==> src/rtl/sequenciador_detector_pkg.sv <==
// Shared types and default sizes for the serial-detector sequencer.
package sequenciador_detector_pkg;

    localparam int LARGURA_PADRAO = 8;
    localparam int CNT_W_PADRAO   = 8;

    typedef enum logic [1:0] {
        OCIOSO  = 2'd0,
        LIMPA   = 2'd1,
        DESLOCA = 2'd2,
        ESPERA  = 2'd3
    } estado_t;

endpackage

==> src/rtl/sequenciador_detector_if.sv <==
// Host-side bundle of the sequencer: word handshake, counter clear and per-word results.
interface sequenciador_detector_if
    import sequenciador_detector_pkg::*;
#(
    parameter int LARGURA = LARGURA_PADRAO,
    parameter int CNT_W   = CNT_W_PADRAO
);
    // Handshake: a word moves on a rising edge where valido && pronto; the sender
    // keeps dado/valido stable until that edge, and pronto never waits on valido.
    logic [LARGURA-1:0] dado;
    logic               valido;
    logic               pronto;
    logic               zerar;
    logic               fim;
    logic               detectou;
    logic [CNT_W-1:0]   contagem;

    modport master (
        output dado, valido, zerar,
        input  pronto, fim, detectou, contagem
    );

    modport slave (
        input  dado, valido, zerar,
        output pronto, fim, detectou, contagem
    );

endinterface

==> src/rtl/sequenciador_detector.sv <==
// Serializes host words MSB-first into an external Moore detector, resetting it per word,
// and tallies the detector's responses into a per-word flag and a saturating hit count.
module sequenciador_detector
    import sequenciador_detector_pkg::*;
#(
    parameter int LARGURA = LARGURA_PADRAO,
    parameter int CNT_W   = CNT_W_PADRAO
) (
    input  logic                    clk,
    input  logic                    rst_n,
    sequenciador_detector_if.slave  host,
    output logic                    o_det_rst,
    output logic                    o_det_entrada,
    input  logic                    i_det_saida,
    output estado_t                 o_estado
);

    localparam int BIT_W = $clog2(LARGURA);
    localparam logic [CNT_W-1:0] CNT_MAX = {CNT_W{1'b1}};

    estado_t            r_estado;
    logic [LARGURA-1:0] r_desloc;
    logic [BIT_W-1:0]   r_bits;
    logic               r_amostra;
    logic               r_det_rst;
    logic               r_det_entrada;
    logic               r_fim;
    logic               r_detectou;
    logic [CNT_W-1:0]   r_contagem;

    logic w_pronto;
    logic w_aceita;
    logic w_acerto;

    assign w_pronto = (r_estado == OCIOSO);
    assign w_aceita = host.valido && w_pronto;
    // The detector answers one cycle after each bit, so only that cycle is counted.
    assign w_acerto = r_amostra && i_det_saida;

    always_ff @(posedge clk or negedge rst_n) begin
        if (!rst_n) begin
            r_estado      <= OCIOSO;
            r_desloc      <= '0;
            r_bits        <= '0;
            r_amostra     <= 1'b0;
            r_det_rst     <= 1'b1;
            r_det_entrada <= 1'b0;
            r_fim         <= 1'b0;
        end else begin
            r_det_rst     <= 1'b0;
            r_det_entrada <= 1'b0;
            r_fim         <= 1'b0;
            r_amostra     <= (r_estado == DESLOCA);
            case (r_estado)
                OCIOSO: begin
                    if (host.valido) begin
                        r_desloc  <= host.dado;
                        r_bits    <= BIT_W'(LARGURA - 1);
                        r_det_rst <= 1'b1;
                        r_estado  <= LIMPA;
                    end
                end
                LIMPA: begin
                    // First bit is launched here so it is on the wire for the whole first DESLOCA cycle.
                    r_det_entrada <= r_desloc[LARGURA-1];
                    r_desloc      <= {r_desloc[LARGURA-2:0], 1'b0};
                    r_estado      <= DESLOCA;
                end
                DESLOCA: begin
                    if (r_bits == '0) begin
                        r_estado <= ESPERA;
                    end else begin
                        r_det_entrada <= r_desloc[LARGURA-1];
                        r_desloc      <= {r_desloc[LARGURA-2:0], 1'b0};
                        r_bits        <= r_bits - BIT_W'(1);
                    end
                end
                ESPERA: begin
                    r_fim    <= 1'b1;
                    r_estado <= OCIOSO;
                end
                default: r_estado <= OCIOSO;
            endcase
        end
    end

    always_ff @(posedge clk or negedge rst_n) begin
        if (!rst_n) begin
            r_detectou <= 1'b0;
            r_contagem <= '0;
        end else begin
            if (w_aceita) begin
                r_detectou <= 1'b0;
            end else if (w_acerto) begin
                r_detectou <= 1'b1;
            end
            // A clear beats a hit landing in the same cycle.
            if (host.zerar) begin
                r_contagem <= '0;
            end else if (w_acerto && (r_contagem != CNT_MAX)) begin
                r_contagem <= r_contagem + CNT_W'(1);
            end
        end
    end

    assign host.pronto   = w_pronto;
    assign host.fim      = r_fim;
    assign host.detectou = r_detectou;
    assign host.contagem = r_contagem;
    assign o_det_rst     = r_det_rst;
    assign o_det_entrada = r_det_entrada;
    assign o_estado      = r_estado;

endmodule

==> src/flat_wrapper.sv <==
// flat-port wrapper written by rule: the top's interface ports become plain ports
module sequenciador_detector_flat import sequenciador_detector_pkg::*;
#(
    parameter int LARGURA = LARGURA_PADRAO,
    parameter int CNT_W   = CNT_W_PADRAO
)
  (clk, rst_n, o_det_rst, o_det_entrada, i_det_saida, o_estado, host_dado, host_valido, host_zerar, host_pronto, host_fim, host_detectou, host_contagem);
  sequenciador_detector_if #(.LARGURA(LARGURA), .CNT_W(CNT_W)) host_i ();
  input  logic clk;
  input  logic rst_n;
  output logic o_det_rst;
  output logic o_det_entrada;
  input  logic i_det_saida;
  output estado_t o_estado;
  input wire logic [$bits(host_i.dado)-1:0] host_dado;
  input wire logic [$bits(host_i.valido)-1:0] host_valido;
  input wire logic [$bits(host_i.zerar)-1:0] host_zerar;
  output wire logic [$bits(host_i.pronto)-1:0] host_pronto;
  output wire logic [$bits(host_i.fim)-1:0] host_fim;
  output wire logic [$bits(host_i.detectou)-1:0] host_detectou;
  output wire logic [$bits(host_i.contagem)-1:0] host_contagem;
  assign host_i.dado = host_dado;
  assign host_i.valido = host_valido;
  assign host_i.zerar = host_zerar;
  assign host_pronto = host_i.pronto;
  assign host_fim = host_i.fim;
  assign host_detectou = host_i.detectou;
  assign host_contagem = host_i.contagem;
  sequenciador_detector #(.LARGURA(LARGURA), .CNT_W(CNT_W)) u_core (.clk(clk), .rst_n(rst_n), .host(host_i), .o_det_rst(o_det_rst), .o_det_entrada(o_det_entrada), .i_det_saida(i_det_saida), .o_estado(o_estado));
endmodule
==> config.mk <==
export PLATFORM = asap7
export DESIGN_NAME = sequenciador_detector_flat
export DESIGN_NICKNAME = d
export VERILOG_FILES = /design/src/rtl/sequenciador_detector_pkg.sv /design/src/rtl/sequenciador_detector_if.sv /design/src/rtl/sequenciador_detector.sv /design/src/flat_wrapper.sv
export SDC_FILE = /design/constraint.sdc
export NUM_CORES = 1
export LEC_CHECK = 0
export BUFFER_PORTS_ARGS = -buffer_cell BUFx3_ASAP7_75t_R
export CAP_MARGIN = 20
export CELL_PAD_IN_SITES_DETAIL_PLACEMENT = 1
export CELL_PAD_IN_SITES_GLOBAL_PLACEMENT = 2
export CORE_ASPECT_RATIO = 1.25
export CORE_MARGIN = 0.5
export CORE_UTILIZATION = 36
export CORNER = TC
export DETAILED_ROUTE_END_ITERATION = 7
export PLACE_DENSITY = 0.91
export SLEW_MARGIN = 5
export SYNTH_ARGS = -nofsm -noshare
export SYNTH_HDL_FRONTEND = slang
export SYNTH_SLANG_ARGS = --single-unit
==> constraint.sdc <==
# times in ps, capacitances in fF
create_clock -name clk -period 330 [get_ports clk]
set_clock_uncertainty 15 [all_clocks]
set_input_delay 82.5 -clock clk [delete_from_list [all_inputs] [get_ports clk]]
set_output_delay 82.5 -clock clk [all_outputs]
set_load 1 [all_outputs]
==> results.json <==
{
  "synth.top_cell.area_share": 0.508,
  "core_um2": 52.5,
  "drc": 0,
  "layout_min_cycle_time_ps": 298,
  "rows": 30,
  "drive_above_1_share": 0.289,
  "r2r-start": "u_core.o_estado[1]$_DFFE_PN0P_",
  "holdCritPathClass": "in2async",
  "dp_cells": 247,
  "globalplace.congestion": 0.514,
  "end_kind": "output pin",
  "peakVddDrop_mv": 2.54,
  "regToRegSetupSlack_ps": 49,
  "synth_common_cells": "INVx1 (32), DFFASRHQNx1 (26), AO21x1 (12), OR3x1 (11), OA21x2 (9)",
  "vias": 1383,
  "max_slew_margin": 0.737,
  "fin_crit_sh": 0.903,
  "async_flop_share": 1.00,
  "cts_sinks": 26,
  "regArea_um2": 9.86,
  "setup_ws_ps": 31.9,
  "m3_length_um": 190,
  "hold_viol_final": 0,
  "fin_area_um2": 24.4,
  "fmax_mhz": 3350,
  "ant_nets": 0,
  "maxSlewViolCount": 0,
  "nNetsFinal": 205,
  "status": "completed",
  "postCtsSetupBuffers": 0,
  "dr.pass1.iters": 3,
  "die_area_um2": 69.7,
  "clk_path_buf_depth": 2,
  "rsz0062_at_grt": "no",
  "yosysMostFrequentCell": "INVx1",
  "tritoncts": "built",
  "dp_slack_ps": 47.3,
  "leakage_nw": 15.8,
  "cts-resized-gates": 0,
  "synth.area.top_cells": "DFFASRHQNx1 (51%), INVx1 (7.2%), AO21x1 (5.4%), OR3x1 (5.0%), OA21x2 (4.7%)",
  "vias_per_cell": 5.53,
  "pin_count": 28,
  "cts_buffers": 3,
  "die_x_um": 7.57,
  "utilization": 0.465,
  "die_h_um": 9.21,
  "whs_ps": 15.9,
  "grt-ovfl-total": 0,
  "grt_max_degree": 27,
  "crit_type": "reg2out",
  "ys.flop_type": "DFFASRHQNx1",
  "required_ps": 233,
  "finalSetupViolations": 0,
  "fin_setup_tns_ps": 0,
  "start_util": 0.370,
  "wl_m2_um": 143,
  "drv_cap": 0,
  "grt_pass1_vias": 1443,
  "instances_no_fill": 250,
  "drt-total-wl_um": 362,
  "cp.arrival_ps": 201,
  "syn_to_final_growth_pct": 25.8,
  "dp_hpwl_um": 287,
  "n_antenna_cell": 0,
  "netlist_instances": 140,
  "postCtsHoldBufs": 0,
  "synth_largest_area_cell": "DFFASRHQNx1",
  "dpl-instance-area_um2": 24.2,
  "syn_area_um2": 19.4,
  "reg2reg_to": "u_core.r_desloc[4]$_DFFE_PN0P_",
  "fillers": 361,
  "first_iter_violations": 19,
  "io_buffers": 27,
  "insertion_delay_ps": 49,
  "p_total_uw": 397,
  "cp_max_fo": 9,
  "multi_input_area_um2": 7.70,
  "yosysSeqAreaShare": 0.508,
  "tightest_slew_ps": 84.0,
  "setup.worst_path.start_class": "register",
  "avgSynthCellArea_um2": 0.139,
  "ys_types": 22,
  "track_usage": 0.0699,
  "dr_wl_m4_um": 19,
  "reg2regPathDepth": 4,
  "clockRootBuffer": "BUFx2",
  "yosysWarningCount": 1,
  "synth-seq-cells": 26,
  "avgRoutedWirePerCell_um": 1.45,
  "path_clk_slew_ps": 41,
  "htree_levels": 1,
  "grt_pass1_wl_um": 627,
  "p_per_area_mw_per_mm2": 16200
}
-- cells by family (layout without fill, tap and decap cells) --
| family | Yosys count | after routing | share of synthesized area |
|---|---|---|---|
| other | 1 | 26 | 0.00225 |
| XOR/XNOR | 2 | 2 | 0.0165 |
| AND/OR/NAND/NOR | 38 | 38 | 0.183 |
| AO/OA/AOI/OAI | 36 | 36 | 0.198 |
| flip-flops | 26 | 26 | 0.508 |
| buffers and inverters | 37 | 62 | 0.0932 |
-- cells in the final DEF, fill, tap and decap left out --
master,instances
BUFx2,3
AOI21x1,6
OR5x1,2
OR4x1,4
DFFASRHQNx1,26
NOR2x1,5
OA21x2,9
NAND3x1,1
AOI221x1,1
BUFx3,27
NAND2x1,3
OAI21x1,2
TIEHIx1,26
AO21x1,12
AND2x2,8
AND3x1,2
OA211x2,5
OA33x2,1
INVx1,32
OR3x1,11
AND4x1,2
XNOR2x2,2
-- cell type report --
class	count	share of cell area
flip-flops and latches	26	0.404
multi-input cells	76	0.315
repair buffers	27	0.0967
well taps	60	0.0716
inverters	32	0.0573
tie cells	26	0.0466
clock buffers	3	0.00896
-- per-layer routing --
metal | GRT usage | vias up | share of wire
M1 | - | 534 | -
M2 | 0.152 | 774 | 0.40
M3 | 0.152 | 62 | 0.52
M4 | 0.0150 | 13 | 0.052
M5 | 0.0201 | 0 | 0.022
M6 | 0 | 0 | 0
M7 | 0 | - | 0
-- worst max-delay path: stages, from the launching register on --
cell,delay [ps]
DFFASRHQNx1,95
INVx1,31
BUFx3,24
-- sequential cells by signal, indices dropped and copies added, names as in the netlist --
register and count:
u_core.host.contagem 8, u_core.r_bits 3, u_core.r_desloc 8, u_core.o_det_rst 1, u_core.o_estado 2, u_core.r_amostra 1
u_core.host.fim 1, u_core.host.detectou 1, u_core.o_det_entrada 1
-- worst max-delay path by stage --
stage / startpoint / end / slack, ps
after floorplan: u_core.host.contagem[4]$_DFFE_PN0P_ / u_core.host.contagem[1]$_DFFE_PN0P_ / 70
after global placement: u_core.o_estado[1]$_DFFE_PN0P_ / u_core.r_desloc[5]$_DFFE_PN0P_ / 49
after detailed placement: u_core.o_estado[1]$_DFFE_PN0P_ / u_core.r_desloc[4]$_DFFE_PN0P_ / 47
after CTS: u_core.o_estado[1]$_DFFE_PN0P_ / o_estado[1] / 31
after global routing: u_core.o_estado[1]$_DFFE_PN0P_ / o_estado[1] / 22
final: u_core.o_estado[1]$_DFFE_PN0P_ / o_estado[1] / 32
-- where the power goes --
part	internal [mW]	total (mW)	switching (mW)	leakage [nW]
sequential	0.128	0.155	0.0276	4.31
combinational	0.110	0.206	0.0955	11.3
clock	0.00957	0.0356	0.0261	0.205
Power figures use the tool's default switching activity.
